--- config.mk ---
export PLATFORM = asap7
export DESIGN_NAME = enc_8to3_seq
export DESIGN_NICKNAME = d
export VERILOG_FILES = /design/src/rtl/enc_pkg.sv /design/src/rtl/prio_enc_comb.sv /design/src/rtl/enc_8to3_seq.sv
export SDC_FILE = /design/constraint.sdc
export NUM_CORES = 1
export LEC_CHECK = 0
export BUFFER_PORTS_ARGS = -buffer_cell BUFx2_ASAP7_75t_R
export CAP_MARGIN = 30
export CORE_MARGIN = 1
export CORE_UTILIZATION = 40
export CORNER = BC
export DETAILED_ROUTE_END_ITERATION = 10
export SKIP_CTS_REPAIR_TIMING = 1
export SYNTH_ARGS = -nofsm -noshare
export SYNTH_HDL_FRONTEND = slang
export SYNTH_SLANG_ARGS = --single-unit
--- constraint.sdc ---
# times in ps, capacitances in fF
create_clock -name clk -period 545 [get_ports clk]
set_input_delay 27.25 -clock clk [delete_from_list [all_inputs] [get_ports clk]]
set_output_delay 27.25 -clock clk [all_outputs]
set_load 1 [all_outputs]
--- src/rtl/enc_pkg.sv ---
// Shared definitions for the sequential index encoder family.
//   enc_state_t : FSM states (IDLE waits for a vector, SCAN emits indices)
//   ENC_N       : default request-vector width
//   ENC_IDX_W   : default index width ($clog2(ENC_N))
//   popcount    : number of set bits in a vector of up to 32 bits
package enc_pkg;

    typedef enum logic {
        IDLE = 1'b0,
        SCAN = 1'b1
    } enc_state_t;

    localparam int ENC_N     = 8;
    localparam int ENC_IDX_W = 3;

    // Callers zero-extend narrower vectors to 32 bits.
    function automatic logic [31:0] popcount(input logic [31:0] v);
        logic [31:0] acc;
        acc = '0;
        for (int i = 0; i < 32; i++) begin
            acc = acc + {31'd0, v[i]};
        end
        return acc;
    endfunction

endpackage

--- src/rtl/prio_enc_comb.sv ---
// Combinational N -> IDX_W priority encoder.
// Ports:
//   req : request vector, bit i = request at index i
//   idx : index of the winning set bit (0 when req is all-zero)
// Direction: lowest set index wins by default; with macro ENC_MSB_FIRST_EN
// defined the highest set index wins.
module prio_enc_comb #(
    parameter int N     = 8,
    parameter int IDX_W = 3
) (
    input  logic [N-1:0]     req,
    output logic [IDX_W-1:0] idx
);

    // The loop runs away from the winning end so the last assignment made
    // is the highest-priority set bit.
    always_comb begin
        idx = '0;
`ifdef ENC_MSB_FIRST_EN
        for (int i = 0; i < N; i++) begin
            if (req[i]) idx = IDX_W'(i);
        end
`else
        for (int i = N - 1; i >= 0; i--) begin
            if (req[i]) idx = IDX_W'(i);
        end
`endif
    end

endmodule

--- src/rtl/enc_8to3_seq.sv ---
// Sequential multi-hot to index serialiser (companion to the 3-to-8 decoder).
// A vector loaded in IDLE is emitted one set-bit index per out_valid/out_ready
// handshake, in priority order, then the block returns to IDLE.
// Ports:
//   clk, rst   : clock, synchronous active-high reset
//   e          : block enable; low flushes the in-flight vector at the next edge
//   in_valid   : d_in presented
//   in_ready   : vector can be accepted (IDLE and enabled)
//   d_in       : N-bit request vector
//   out_valid  : d_out holds a valid index
//   out_ready  : consumer accepts d_out
//   d_out      : current highest-priority pending index
//   out_last   : d_out is the final pending bit of the vector
//   zero_flag  : one-cycle pulse after an all-zero vector is accepted
//   count      : number of pending bits
// Macro ENC_MSB_FIRST_EN selects highest-index-first priority.
module enc_8to3_seq
    import enc_pkg::*;
#(
    parameter int N     = ENC_N,
    parameter int IDX_W = ENC_IDX_W
) (
    input  logic             clk,
    input  logic             rst,
    input  logic             e,
    input  logic             in_valid,
    output logic             in_ready,
    input  logic [N-1:0]     d_in,
    output logic             out_valid,
    input  logic             out_ready,
    output logic [IDX_W-1:0] d_out,
    output logic             out_last,
    output logic             zero_flag,
    output logic [IDX_W:0]   count
);

    localparam int CW = IDX_W + 1;

    generate
        if (IDX_W != $clog2(N)) begin : g_bad_idx_w
            $error("enc_8to3_seq: IDX_W must equal $clog2(N)");
        end
    endgenerate

    enc_state_t       state_reg, state_next;
    logic [N-1:0]     pending_reg, pending_next;
    logic             in_ready_reg;
    logic             out_valid_reg;
    logic [IDX_W-1:0] d_out_reg;
    logic             out_last_reg;
    logic             zero_flag_reg, zero_flag_next;
    logic [IDX_W:0]   count_reg, count_next;
    logic [IDX_W-1:0] idx_next;

    // Outputs are registered from the next pending set, so after every edge
    // d_out/count/out_last already describe the pending bits left behind.
    prio_enc_comb #(
        .N     (N),
        .IDX_W (IDX_W)
    ) u_prio (
        .req (pending_next),
        .idx (idx_next)
    );

    always_comb begin
        pending_next   = pending_reg;
        state_next     = state_reg;
        zero_flag_next = 1'b0;
        if (!e) begin
            pending_next = '0;
            state_next   = IDLE;
        end else begin
            case (state_reg)
                IDLE: begin
                    if (in_valid && in_ready_reg) begin
                        if (d_in != '0) begin
                            pending_next = d_in;
                            state_next   = SCAN;
                        end else begin
                            zero_flag_next = 1'b1;
                        end
                    end
                end
                SCAN: begin
                    if (out_ready) begin
                        // d_out_reg always names the winning pending bit.
                        pending_next = pending_reg & ~(N'(1) << d_out_reg);
                        if (pending_next == '0) state_next = IDLE;
                    end
                end
                default: begin
                    pending_next = '0;
                    state_next   = IDLE;
                end
            endcase
        end
        count_next = CW'(popcount(32'(pending_next)));
    end

    always_ff @(posedge clk) begin
        if (rst) begin
            state_reg     <= IDLE;
            pending_reg   <= '0;
            in_ready_reg  <= 1'b0;
            out_valid_reg <= 1'b0;
            d_out_reg     <= '0;
            out_last_reg  <= 1'b0;
            zero_flag_reg <= 1'b0;
            count_reg     <= '0;
        end else begin
            state_reg     <= state_next;
            pending_reg   <= pending_next;
            in_ready_reg  <= e && (state_next == IDLE);
            out_valid_reg <= (state_next == SCAN);
            d_out_reg     <= idx_next;
            out_last_reg  <= (count_next == CW'(1));
            zero_flag_reg <= zero_flag_next;
            count_reg     <= count_next;
        end
    end

    assign in_ready  = in_ready_reg;
    assign out_valid = out_valid_reg;
    assign d_out     = d_out_reg;
    assign out_last  = out_last_reg;
    assign zero_flag = zero_flag_reg;
    assign count     = count_reg;

endmodule

--- asap7_excerpts/config.mk ---
# Excerpt of asap7/config.mk
# The design's config.mk overrides what is set with ?=.
export DONT_USE_CELLS          = *x1p*_ASAP7* *xp*_ASAP7*
export DONT_USE_CELLS          += SDF* ICG*
export PLACE_DENSITY ?= 0.60
export MIN_ROUTING_LAYER       ?= M2
export MIN_CLK_ROUTING_LAYER   ?= M4
export MAX_ROUTING_LAYER       ?= M7
--- asap7_excerpts/tech.lef ---
# Excerpt of asap7/lef/asap7_tech_1x_201209.lef
LAYER M2
  TYPE ROUTING ;
  DIRECTION HORIZONTAL ;
  WIDTH 0.018 ;
  PITCH 0.045 0.036 ;
END M2
LAYER M3
  TYPE ROUTING ;
  DIRECTION VERTICAL ;
  PITCH 0.036 ;
  WIDTH 0.018 ;
END M3
LAYER M4
  TYPE ROUTING ;
  DIRECTION HORIZONTAL ;
  PITCH 0.048 ;
  WIDTH 0.024 ;
END M4
LAYER M5
  TYPE ROUTING ;
  DIRECTION VERTICAL ;
  PITCH 0.048 ;
  WIDTH 0.024 ;
END M5
LAYER M6
  TYPE ROUTING ;
  DIRECTION HORIZONTAL ;
  PITCH 0.064 ;
  WIDTH 0.032 ;
END M6
LAYER M7
  TYPE ROUTING ;
  DIRECTION VERTICAL ;
  PITCH 0.064 ;
  WIDTH 0.032 ;
  TYPE ROUTING ;
  DIRECTION VERTICAL ;
END M7
# Excerpt of asap7/lef/asap7sc7p5t_28_R_1x_220121a.lef
SITE asap7sc7p5t
  CLASS CORE ;
  SIZE 0.054 BY 0.270 ;
END asap7sc7p5t
--- asap7_excerpts/setRC.tcl ---
# Excerpt of asap7/setRC.tcl
# Resistance in kohm and capacitance in fF, per um of wire. Final timing uses extracted values instead.
set_layer_rc -layer M2 -resistance 4.62311E-02 -capacitance 1.84542E-01
set_layer_rc -layer M3 -resistance 3.63251E-02 -capacitance 1.53955E-01
set_layer_rc -layer M4 -resistance 2.03083E-02 -capacitance 1.89434E-01
set_layer_rc -layer M5 -resistance 1.93005E-02 -capacitance 1.71593E-01
set_layer_rc -layer M6 -resistance 1.18619E-02 -capacitance 1.76146E-01
set_layer_rc -layer M7 -resistance 1.25311E-02 -capacitance 1.47030E-01
set_wire_rc -signal -resistance 3.23151E-02 -capacitance 1.73323E-01
set_wire_rc -clock -resistance 5.13971E-02 -capacitance 1.44549E-01
--- asap7_excerpts/cells.lib ---
/* Excerpt of the cell library that the flow read, with its values unchanged. Cells: for some kinds
   of gate, the type with the most total area after synthesis of the first run. It also covers part
   of the worst setup path after synthesis of the first run. Delay tables are given for some arcs of
   that path. Further tables are examples, with their first few index points only. Units and nominal
   conditions, the same in each file, are given once. Other cells, attributes and tables are
   omitted. */
/* asap7/lib/NLDM/asap7sc7p5t_AO_RVT_FF_nldm_211120.lib.gz */
library (asap7sc7p5t_AO_RVT_FF_nldm_211120) {
  delay_model : table_lookup;
  capacitive_load_unit (1,ff);
  leakage_power_unit : "1pW";
  time_unit : "1ps";
  voltage_unit : "1V";
  input_threshold_pct_fall : 50;
  input_threshold_pct_rise : 50;
  nom_temperature : 0;
  nom_voltage : 0.77;
  output_threshold_pct_fall : 50;
  output_threshold_pct_rise : 50;
  slew_lower_threshold_pct_fall : 10;
  slew_lower_threshold_pct_rise : 10;
  slew_upper_threshold_pct_fall : 90;
  slew_upper_threshold_pct_rise : 90;
  operating_conditions (PVT_0P77V_0C) {
    process : 1;
    temperature : 0;
    voltage : 0.77;
  }
  power_lut_template (power_template_7x7_x1) {
    variable_1 : input_transition_time;
    variable_2 : total_output_net_capacitance;
  }
  cell (AO31x2_ASAP7_75t_R) {
    area : 0.23328;
    leakage_power () {
      value : 141.733;
    }
    pin (Y) {
      direction : output;
      function : "(A1 * A2 * A3) + (B)";
      max_capacitance : 92.16;
      internal_power () {
        related_pin : "B";
        when : "(!A1 * !A2 * !A3)";
        rise_power (power_template_7x7_x1) {
          index_1 ("5, 10, 20");
          index_2 ("1.44, 2.88, 5.76");
          values ( \
            "0.177666, 0.188503, 0.199898", \
            "0.165743, 0.174831, 0.186304", \
            "0.157039, 0.162521, 0.168298" \
          );
        }
      }
    }
    pin (A1) {
      direction : input;
      capacitance : 1.23661;
      rise_capacitance : 1.22024;
      fall_capacitance : 1.23661;
    }
    pin (A2) {
      direction : input;
      capacitance : 1.15767;
      rise_capacitance : 1.15767;
      fall_capacitance : 1.15603;
    }
    pin (A3) {
      direction : input;
      capacitance : 1.1476;
      rise_capacitance : 1.1476;
      fall_capacitance : 1.14603;
    }
    pin (B) {
      direction : input;
      capacitance : 0.995971;
      rise_capacitance : 0.995971;
      fall_capacitance : 0.99529;
    }
  }
}
/* asap7/lib/NLDM/asap7sc7p5t_SIMPLE_RVT_FF_nldm_211120.lib.gz */
library (asap7sc7p5t_SIMPLE_RVT_FF_nldm_250407) {
  lu_table_template (delay_template_7x7) {
    variable_1 : input_net_transition;
    variable_2 : total_output_net_capacitance;
  }
  cell (AND2x2_ASAP7_75t_R) {
    area : 0.08748;
    cell_leakage_power : 91.3895;
    leakage_power () {
      value : 91.3895;
    }
    pin (Y) {
      direction : output;
      function : "(A * B)";
      max_capacitance : 92.16;
      timing () {
        related_pin : "B";
        timing_sense : positive_unate;
        timing_type : combinational;
        cell_rise (delay_template_7x7) {
          index_1 ("5, 10, 20, 40, 80, 160, 320");
          index_2 ("1.44, 2.88, 5.76, 11.52, 23.04, 46.08, 92.16");
          values ( \
            "14.5526, 17.064, 21.3821, 29.3052, 44.6323, 75.0805, 135.871", \
            "16.0074, 18.5079, 22.8394, 30.7643, 46.0984, 76.553, 137.348", \
            "18.674, 21.1732, 25.5252, 33.439, 48.7714, 79.2408, 140.036", \
            "22.2, 24.7497, 29.1523, 37.1895, 52.5519, 83.0027, 143.811", \
            "26.787, 29.3834, 33.8191, 41.8233, 57.2419, 87.7866, 148.593", \
            "32.2677, 35.0826, 39.6322, 47.6557, 62.9111, 93.4601, 154.605", \
            "38.3376, 41.5458, 46.4652, 54.6509, 69.957, 100.328, 161.188" \
          );
        }
      }
    }
    pin (A) {
      direction : input;
      capacitance : 0.565527;
      rise_capacitance : 0.565527;
      fall_capacitance : 0.554236;
    }
    pin (B) {
      direction : input;
      capacitance : 0.577011;
      rise_capacitance : 0.576139;
      fall_capacitance : 0.577011;
    }
  }
  cell (OR4x2_ASAP7_75t_R) {
    area : 0.11664;
    pin (Y) {
      direction : output;
      function : "(A) + (B) + (C) + (D)";
      max_capacitance : 92.16;
      timing () {
        related_pin : "D";
        timing_sense : positive_unate;
        timing_type : combinational;
        cell_fall (delay_template_7x7) {
          index_1 ("5, 10, 20, 40, 80, 160, 320");
          index_2 ("1.44, 2.88, 5.76, 11.52, 23.04, 46.08, 92.16");
          values ( \
            "31.6042, 34.883, 40.1276, 48.715, 63.5289, 91.0191, 144.699", \
            "32.4115, 35.6892, 40.9294, 49.5161, 64.3388, 91.8198, 145.517", \
            "33.878, 37.1541, 42.398, 50.9912, 65.8296, 93.2851, 147.001", \
            "36.5125, 39.7872, 45.0362, 53.6431, 68.4778, 95.9595, 149.639", \
            "40.348, 43.728, 49.1391, 57.9138, 72.9152, 100.441, 154.157", \
            "46.912, 50.4229, 55.989, 64.9699, 80.2001, 108.002, 161.838", \
            "59.0881, 62.8772, 68.7907, 78.2543, 93.878, 121.819, 175.719" \
          );
        }
      }
    }
    pin (A) {
      direction : input;
      capacitance : 0.656953;
      rise_capacitance : 0.656953;
      fall_capacitance : 0.655805;
    }
    pin (B) {
      direction : input;
      capacitance : 0.61397;
      rise_capacitance : 0.602273;
      fall_capacitance : 0.61397;
    }
    pin (C) {
      direction : input;
      capacitance : 0.611683;
      rise_capacitance : 0.599487;
      fall_capacitance : 0.611683;
    }
    pin (D) {
      direction : input;
      capacitance : 0.629715;
      rise_capacitance : 0.616013;
      fall_capacitance : 0.629715;
    }
  }
}
/* asap7/lib/NLDM/asap7sc7p5t_SEQ_RVT_FF_nldm_220123.lib */
library (asap7sc7p5t_SEQ_RVT_FF_nldm_220123) {
  power_lut_template (passive_power_template_7x1) {
    variable_1 : input_transition_time;
  }
  cell (DFFHQNx1_ASAP7_75t_R) {
    area : 0.2916;
    leakage_power () {
      value : 150.698;
    }
    pin (QN) {
      direction : output;
      function : "IQN";
      max_capacitance : 46.08;
    }
    pin (CLK) {
      direction : input;
      capacitance : 0.52201;
      rise_capacitance : 0.517449;
      fall_capacitance : 0.52201;
      internal_power () {
        when : "(!D * !QN)";
        fall_power (passive_power_template_7x1) {
          index_1 ("5, 10");
          values ( \
            "0.729938, 0.724046" \
          );
        }
      }
    }
    pin (D) {
      direction : input;
      capacitance : 0.62135;
      rise_capacitance : 0.62135;
      fall_capacitance : 0.619256;
    }
    ff (IQN,IQNN) {
      clocked_on : "CLK";
      next_state : "!D";
    }
  }
}
# == Use of the excerpt's cells after synthesis of the first run ==
# synth_cells_by_type
cell,n,area_um2
DFFHQNx1,19,5.540
AO31x2,7,1.633
AND2x2,16,1.400
OR4x2,2,0.233
types not in the excerpt (32),116,11.445
all cells,160,20.252

# == Worst setup path after synthesis of the first run, arc by arc ==
# No wires, ideal clock.
# synth_path_start
kind,input to register
input_arrival_ps,27.2
# synth_arcs
cell,arc,edge_in_out,in_slew_ps,fanout,load_fF,arc_delay_ps
OR4x2,D->Y,fall->fall,0.0,4,3.93,36.0
OR2x2,B->Y,fall->fall,18.6,1,1.33,20.1
BUFx6f,A->Y,fall->fall,7.9,7,6.04,14.4
AO21x1,A1->Y,fall->fall,8.5,1,0.94,16.0
AOI221x1,B2->Y,fall->rise,8.6,3,2.22,16.5
INVx1,A->Y,rise->fall,27.7,3,3.40,17.4
FAx1,CI->CON,fall->rise,22.4,4,3.31,32.5
FAx1,CON->SN,rise->fall,53.4,1,1.65,20.5
FAx1,CI->CON,fall->rise,33.2,4,3.34,36.1
FAx1,CON->SN,rise->fall,55.7,1,1.65,20.7
FAx1,CI->SN,fall->fall,36.0,3,2.64,59.8
NAND2x1,A->Y,fall->rise,47.8,1,2.04,23.3
FAx1,A->CON,rise->fall,26.2,3,3.05,25.2
XOR2x2,A->Y,fall->rise,40.8,1,0.58,29.9
AND2x2,B->Y,rise->rise,7.1,1,0.62,13.8
# synth_path_end
arrival_time_ps,409.4
required_ps,530.0
setup_slack_ps,120.6

==> results of run 1 <==
where the power goes:
part / leakage, uW / internal (uW) / total, uW / switching [uW]
sequential: 0.00312 / 54.5 / 56.3 / 1.77
clock: 0.000174 / 9.83 / 26.0 / 16.2
combinational: 0.0106 / 9.43 / 20.8 / 11.4
final cells by class:
| class | instances | area, um^2 | share of cell area |
|---|---|---|---|
| inverter | 26 | 1.27 | 0.0557 |
| tap | 52 | 1.52 | 0.0666 |
| timing repair buffer | 23 | 1.68 | 0.0737 |
| clock buffer | 4 | 0.292 | 0.0128 |
| sequential | 19 | 5.54 | 0.243 |
| multi-input combinational | 104 | 12.5 | 0.548 |
stage by stage:
| step | hold slack [ps] | power, uW | setup slack (ps) |
|---|---|---|---|
| finish | 6.31 | 103 | 93.3 |
| detailed placement | 44.5 | 79.4 | 78.5 |
| CTS | 5.65 | 104 | 93.7 |
| global route | 5.35 | 106 | 76.3 |
| global placement | 44.3 | 79.3 | 92.7 |
| floorplan | 26.8 | 74.9 | 121 |
cell families after synthesis:
family / count (synthesis) / synth area share
AND/OR/NAND/NOR: 56 / 0.269
XOR/XNOR: 4 / 0.0317
buffers and inverters: 37 / 0.111
AO/OA/AOI/OAI: 40 / 0.274
flip-flops: 19 / 0.274
adder cells (fa/ha/maj): 4 / 0.0403
placed cells by master, fill, tap and decap left out, drive strengths merged:
| cell type | n |
|---|---|
| BUF | 27 |
| NAND3 | 1 |
| AOI221 | 1 |
| OR4 | 4 |
| AOI21 | 4 |
| OR3 | 4 |
| AND5 | 1 |
| FA | 4 |
| AND4 | 6 |
| OA31 | 1 |
| NOR2 | 6 |
| AND3 | 6 |
| AO221 | 5 |
| AND2 | 16 |
| AO32 | 2 |
| OAI21 | 2 |
| AOI211 | 2 |
| NOR3 | 3 |
| AO31 | 7 |
| INV | 26 |
| OA211 | 2 |
| AO21 | 13 |
| XOR2 | 2 |
| DFFHQN | 19 |
| OA21 | 1 |
| NAND2 | 7 |
| OR2 | 2 |
| XNOR2 | 2 |
final timing paths:
check	depth (start not counted)	slack [ps]	endpoint
hold reg to reg	2	69	out_valid
setup / recovery	12	93	count[2]
setup reg to reg	12	93	count[2]
hold / removal	2	6	out_last
Yosys cell counts, drive strengths merged:
cell	number
NOR2	6
AND2	16
AOI21	4
NAND3	1
OR3	4
AND3	6
OR4	4
OAI21	2
AOI221	1
AND4	6
AO221	5
DFFHQN	19
AO31	7
INV	26
AO21	13
NOR3	3
NAND2	7
AND5	1
AO32	2
FA	4
AOI211	2
XNOR2	2
OA21	1
XOR2	2
OA211	2
OR2	2
BUF	11
OA31	1
worst reg2reg max path: cells and delay by family, from the launching register on:
family          cells  stage delay (ps)
fa+ha+maj           4              210
compound gates      2               41
buf+inv             2               41
flops               1               46
simple gates        3               78
xor+xnor            1               30
metal layers:
metal  GRT usage  vias to the layer above  share of wire
M6             0                        0              0
M2         0.127                      747           0.36
M7             0                        -              0
M4        0.0108                       18          0.070
M5        0.0333                        0          0.057
M3         0.127                       62           0.51
M1             -                      571              -
==> results_dict.tcl, run 1 <==
set metrics [dict create \
    crit_path_cell_trace "INVx2 -> AND3x1 -> AO21x1 -> AOI221x1 -> INVx1 -> FAx1 -> FAx1 -> FAx1 -> NAND2x1 -> FAx1 -> XOR2x2 -> AND2x2" \
    slew_headroom 0.782 \
    ys_top_cells_by_area "DFFHQNx1, AO31x2, AND2x2" \
    drt-m2-wl_um 139 \
    htree_num_levels 1 \
    gr-total-overflow 0 \
    row_count 26 \
    fin_cells 228 \
    maxCapViolations 0 \
    critPathTopFamily "adder cells" \
    synth_cells 160 \
    timing.critical_path.mode_cell "FAx1" \
    clock_latency_ps 33 \
    totalNegativeSetupSlack_ps 0 \
    post-route-util 0.458 \
    crit_required_ps 574 \
    clock.fmax_mhz 2210 \
    wl_per_cell_um 1.68 \
    arrival_ps 480 \
    drive_gt1_frac 0.409 \
    startpoint_type "flip-flop" \
    fin_skew_ps 2.48 \
    worst_pin_slew_ps 69.7 \
    start_util 0.408 \
    r2r_start "in_ready" \
    cts_buffer_depth 2 \
    synth_cell_types 36 \
    io_pins 24 \
    grt_pass1_wl_um 617 \
    rsz0062_at_grt "false" \
    synthToLayoutAreaGrowth_pct 12.4 \
    final_max_slew_viol_count 0 \
    ys_seq_elements 19 \
    vias 1398 \
    leakagePower_uw 0.0139 \
    max_stage_delay_ps 68 \
    grt_max_degree 14 \
    endpoint_kind "flip-flop" \
    wl_m3_um 194 \
    cts_tree "built" \
    core_um2 49.7 \
    hold_class "in2reg" \
    avgSynthCellArea_um2 0.127 \
    grt_use_total 0.0615 \
    power.density_nw_per_um2 4530 \
    vias_per_cell 6.13 \
    drt_pass1_iterations 2 \
    hold_viol 0 \
    die-area_um2 83.1 \
    place_congestion 0.602 \
    outcome "finished clean" \
    critPathKind "reg2reg" \
    diodes 0 \
    peakVddDrop_uv 808 \
    ys_seq_area_frac 0.274 \
    drcViolationCount 0 \
    clk_pin_slew_ps 24 \
    totalWireLength_um 383 \
    cts_made_buffers 3 \
    fin_nets 194 \
    drtAntennaViolNets 0 \
    yosys.area.top_type "DFFHQNx1" \
    period_share 0.829 \
    min_from "rst" \
    nFillCells 252 \
    drtIter0Drc 18 \
    finalWorstPathRequiredPeriod_ps 452 \
    cp_max_fo 7 \
    largest_register_ff_count 8 \
    finalSetupViolCount 0 \
    syn-num-nets 177 \
    fin_area_um2 22.8 \
    die-height_um 9.12 \
    wl_m4_um 27 \
    portBuffers 23 \
    path_buf_inv 2 \
    grt_pass1_vias 1368 \
    placed_cell_area_um2 22.5 \
    root_buffer "BUFx2" \
    syn_area_um2 20.3 \
    cts.sinks 19 \
    synth_top_area_share 0.274 \
    cp-startpoint "in_ready" \
    post-place-cells 224 \
    ys_warn_count 1 \
    cp_slowest_cell "FAx1" \
    dpl.hpwl_um 324 \
    dieWidth_um 9.12 \
]
No activity file was read; power rests on OpenSTA's default activity.
==> run 2, diff against run 1 <==
--- a/config.mk
+++ b/config.mk
@@ -5,6 +5,7 @@
 export SDC_FILE = /design/constraint.sdc
 export NUM_CORES = 1
 export LEC_CHECK = 0
+export ABC_AREA = 1
 export BUFFER_PORTS_ARGS = -buffer_cell BUFx2_ASAP7_75t_R
 export CAP_MARGIN = 30
 export CORE_MARGIN = 1
==> constraint.sdc (replaced) <==
# times in ps, capacitances in fF
create_clock -name clk -period 375 [get_ports clk]
set_input_delay 18.75 -clock clk [delete_from_list [all_inputs] [get_ports clk]]
set_output_delay 18.75 -clock clk [all_outputs]
set_load 1 [all_outputs]
==> results_dict.tcl, run 2 <==
set metrics [dict create \
    drive_gt1_frac 0.371 \
    rsz0062_at_grt "true" \
    ys_seq_area_frac 0.290 \
    drcViolationCount 0 \
    synth_commonest_cells "INVx1, DFFHQNx1, NOR2x1" \
    core_um2 46.3 \
    ys_async_sr_fraction 0 \
    peakVddDrop_uv 1650 \
    cts_tree "built" \
    post-route-util 0.498 \
    startpoint_type "flip-flop" \
    grt_use_total 0.0624 \
    avgSynthCellArea_um2 0.119 \
    row_count 25 \
    swShare 0.301 \
    nFillCells 247 \
    synth_cell_types 25 \
    finalSetupViolCount 0 \
    vias_per_cell 5.70 \
    wl_per_cell_um 1.57 \
    synthToLayoutAreaGrowth_pct 20.9 \
    root_buffer "BUFx2" \
    clk_pin_slew_ps 25 \
    pre_cts_ws_ps -9.19 \
    yosysMostFrequentCell "INVx1" \
    fin_skew_ps 2.23 \
    synth_top_area_share 0.290 \
    clock_latency_ps 34 \
    fin_cells 244 \
    start_util 0.412 \
    largest_register_ff_count 8 \
    drtAntennaViolNets 0 \
    outcome "finished clean" \
    crit_required_ps 401 \
    ys_warn_count 1 \
    ys.flop_type "DFFHQNx1" \
    pwr-share-comb 0.232 \
    die-area_um2 79.3 \
    hold_class "in2reg" \
    finalWorstPathRequiredPeriod_ps 372 \
    gr-total-overflow 0 \
    syn-num-nets 178 \
    place_congestion 0.523 \
    cts_buffer_depth 2 \
    post-place-cells 236 \
    clock.fmax_mhz 2690 \
    grt_max_degree 11 \
    ys_top_cells_by_area "DFFHQNx1, NOR2x1, AO21x1" \
    hold_viol 0 \
    dpl.hpwl_um 316 \
    drt_pass1_iterations 2 \
    grt_pass1_vias 1335 \
    grt_pass1_wl_um 605 \
    power.density_nw_per_um2 6740 \
    fin_ws_ps 3.05 \
    final_max_slew_viol_count 0 \
    power.share.clock 0.247 \
    vias 1392 \
    critPathKind "reg2reg" \
    final_cell_mix "BUFx2, INVx1, DFFHQNx1, NOR2x1, AO21x1" \
    dieWidth_um 8.91 \
    worst_pin_slew_ps 63.5 \
    diodes 0 \
    internal_power_uw 109 \
    fin_nets 212 \
    cts_made_buffers 3 \
    drtIter0Drc 18 \
    p_seq_frac 0.521 \
    yosys.area.top_type "DFFHQNx1" \
    total_power_uw 155 \
    slew_headroom 0.802 \
    io_pins 24 \
    syn_area_um2 19.1 \
    ys_seq_elements 19 \
    synth_cells 161 \
    final_common_cell "BUFx2" \
    maxCapViolations 0 \
    portBuffers 23 \
    leakagePower_uw 0.0149 \
    p_switching_uw 46.8 \
    endpoint_kind "flip-flop" \
    cts.sinks 19 \
    period_share 0.992 \
    totalWireLength_um 383 \
    die-height_um 8.91 \
    htree_num_levels 1 \
    arrival_ps 398 \
    cp_max_fo 4 \
]
## run 2: stage by stage
step | hold WS (ps) | cell area, um^2 | setup TNS (ps)
global route | 0.397 | 23.1 | -25.6
floorplan | 18.9 | 19.1 | -27.1
CTS | 0.682 | 22.7 | -9.28
global placement | 39.5 | 22.4 | -2.58
finish | 0.824 | 23.1 | 0
detailed placement | 39.6 | 22.4 | -9.19
## run 2: power groups by stage
| stage | Combinational (uW) | Clock [uW] | Sequential (uW) |
|---|---|---|---|
| final | 36.1 | 38.4 | 80.9 |
| after CTS | 35.7 | 39.1 | 80.9 |
| after floorplan | 25.4 | 0 | 83.9 |
| after global routing | 37.7 | 40.8 | 81.1 |
| after global placement | 35.5 | 0 | 84.0 |
| after detailed placement | 35.6 | 0 | 84.0 |
## run 2: area by class of cell
cell class	count	area [um^2]	share of cell area
multi-input combinational	107	11.8	0.511
sequential	19	5.54	0.240
tap	50	1.46	0.0632
timing repair buffer	31	2.38	0.103
clock buffer	4	0.292	0.0126
inverter	33	1.60	0.0695
## run 2: worst max-delay path: stages, from the launching register on
cell and delay (ps):
DFFHQNx1 52, INVx2 9, NOR2x1 10, AO21x1 16, AND3x1 21, NOR3x1 14
INVx2 13, FAx1 42, FAx1 49, FAx1 54, NAND2x1 22, FAx1 17
XNOR2x2 26, NAND2x1 9, NOR3x1 8
## run 2: final timing paths
check	cells after the start	slack, ps	to	startpoint
max	14	3	out_last	d_out[1]
max reg2reg	14	3	out_last	d_out[1]
min	2	0.8	count[2]	rst
min reg2reg	4	64	d_out[0]	pending_reg[0]
## run 2: cells by family (layout without fill, tap and decap cells)
kind of cell,Yosys count,count (layout),share of synthesized area
buf+inv,35,68,0.0917
flops,19,19,0.290
simple gates,58,58,0.311
xor+xnor,4,4,0.0344
compound gates,41,41,0.230
fa+ha+maj,4,4,0.0428
## run 2: layer usage
metal / vias up / global-route usage / wire length, um
M1: 562 / - / -
M4: 17 / 0.0173 / 37
M3: 71 / 0.129 / 191
M7: - / 0 / 0
M6: 0 / 0 / 0
M5: 0 / 0.0225 / 12
M2: 742 / 0.134 / 142
==> run 3, diff against run 2 <==
--- a/config.mk
+++ b/config.mk
@@ -6,12 +6,13 @@
 export NUM_CORES = 1
 export LEC_CHECK = 0
 export ABC_AREA = 1
-export BUFFER_PORTS_ARGS = -buffer_cell BUFx2_ASAP7_75t_R
+export BUFFER_PORTS_ARGS = -buffer_cell BUFx3_ASAP7_75t_R
 export CAP_MARGIN = 30
 export CORE_MARGIN = 1
 export CORE_UTILIZATION = 40
 export CORNER = BC
 export DETAILED_ROUTE_END_ITERATION = 10
+export RECOVER_POWER = 100
 export SKIP_CTS_REPAIR_TIMING = 1
 export SYNTH_ARGS = -nofsm -noshare
 export SYNTH_HDL_FRONTEND = slang
==> results_dict.tcl, run 3 (synthesis results as in run 2) <==
set metrics [dict create \
    outcome "finished clean" \
    largest_register_ff_count 8 \
    placed_cell_area_um2 22.8 \
    p_seq_frac 0.463 \
    drtAntennaViolNets 0 \
    dieWidth_um 8.91 \
    arrival_ps 396 \
    totalNegativeSetupSlack_ps 0 \
    fin_nets 220 \
    fin_area_um2 24.3 \
    fin_skew_ps 2.39 \
    row_count 25 \
    rsz0062_at_grt "true" \
    clk_pin_slew_ps 26 \
    gr-total-overflow 0 \
    drcViolationCount 0 \
    vias_per_cell 5.63 \
    cts.sinks 19 \
    grt_pass1_vias 1335 \
    power.share.clock 0.311 \
    crit_required_ps 402 \
    total_power_uw 175 \
    endpoint "out_last" \
    r2r_setup_slack_ps 6 \
    vias 1418 \
    p_switching_uw 48.7 \
    internal_power_uw 126 \
    r2r_cells 14 \
    r2r-end "out_last" \
    start_util 0.412 \
    clock.fmax_mhz 2710 \
    endpoint_kind "flip-flop" \
    slew_headroom 0.797 \
    startpoint_type "flip-flop" \
    swShare 0.278 \
    wl_per_cell_um 1.52 \
    cts_made_buffers 3 \
    htree_num_levels 1 \
    dpl.hpwl_um 319 \
    final_common_cell "BUFx3" \
    finalSetupViolCount 0 \
    critPathKind "reg2reg" \
    drive_gt1_frac 0.401 \
    die-area_um2 79.3 \
    cp_max_fo 4 \
    root_buffer "BUFx2" \
    hold_viol 0 \
    period_share 0.983 \
    cts_tree "built" \
    maxCapViolations 0 \
    leakagePower_uw 0.0164 \
    holdWs_ps 2.48 \
    peakVddDrop_uv 2260 \
    portBuffers 23 \
    cts_buffer_depth 2 \
    core_um2 46.3 \
    drtIter0Drc 30 \
    totalWireLength_um 384 \
    clock_latency_ps 34 \
    pwr-share-comb 0.226 \
    r2r_start "d_out[1]" \
    die-height_um 8.91 \
    grt_pass1_wl_um 613 \
    worst_pin_slew_ps 65.1 \
    finalWorstPathRequiredPeriod_ps 369 \
    diodes 0 \
    drt_pass1_iterations 2 \
    final_cell_mix "BUFx3, INVx1, DFFHQNx1, NOR2x1, AO21x1" \
    final_max_slew_viol_count 0 \
    io_pins 24 \
    synthToLayoutAreaGrowth_pct 27.2 \
    place_congestion 0.548 \
    cp-startpoint "d_out[1]" \
    grt_max_degree 12 \
    grt_use_total 0.0633 \
    power.density_nw_per_um2 7210 \
    hold_class "in2reg" \
]
-- run 3: cell types whose count changed in the layout (fill, tap and decap cells not counted), sizes merged --
cell | before | now
BUF | 35 | 43
-- run 3: power by group through the flow --
stage | logic, uW | registers (uW) | clock network, uW
2_1_floorplan | 25.4 | 83.9 | 0
3_3_place_gp | 37.1 | 84.1 | 0
3_5_place_dp | 37.4 | 84.1 | 0
4_1_cts | 37.5 | 81.0 | 54.9
5_1_grt | 41.2 | 81.3 | 56.9
6_report | 39.6 | 81.1 | 54.5
-- run 3: metal layers --
layer | global-route usage | share of wire | wire, um | vias to the layer above
M1 | - | - | - | 578
M2 | 0.138 | 0.38 | 144 | 742
M4 | 0.0147 | 0.086 | 33 | 17
M3 | 0.129 | 0.50 | 192 | 81
M6 | 0 | 0 | 0 | 0
M7 | 0 | 0 | 0 | -
M5 | 0.0247 | 0.034 | 13 | 0
-- run 3: how the worst min path moves through the flow --
stage                          end  slack, ps  from  cells past startpoint
floorplan                zero_flag         19     e                      1
CTS                       count[2]         -5   rst                      2
finish                    count[0]          2   rst                      3
global placement    pending_reg[6]         35   rst                      2
detailed placement        count[2]         35   rst                      2
global route              count[0]          2   rst                      3
-- run 3: layout make-up --
cell class | instances | area, um^2
clock buffer | 4 | 0.452
tap | 50 | 1.46
fill | 248 | 22.0
sequential | 19 | 5.55
inverter | 33 | 1.60
timing repair buffer | 39 | 3.35
multi-input combinational | 107 | 11.9
-- run 3: worst max-delay path, stage by stage (launching register included) --
cell and delay, ps:
DFFHQNx2 52, INVx2 9, NOR2x1 10, AO21x1 16
AND3x1 21, NOR3x1 13, INVx2 12, FAx1 42
FAx1 51, FAx1 53, NAND2x1 22, FAx1 17
XNOR2x2 26, NAND2x1 9, NOR3x1 8
-- run 3: through the flow --
step,std cells,setup slack (ps),utilization
floorplan,161,-16.3,-
global placement,236,-3.20,0.492
detailed placement,236,-10.4,0.492
CTS,240,-10.7,0.501
global route,252,-9.84,0.524
finish,252,6.40,0.524
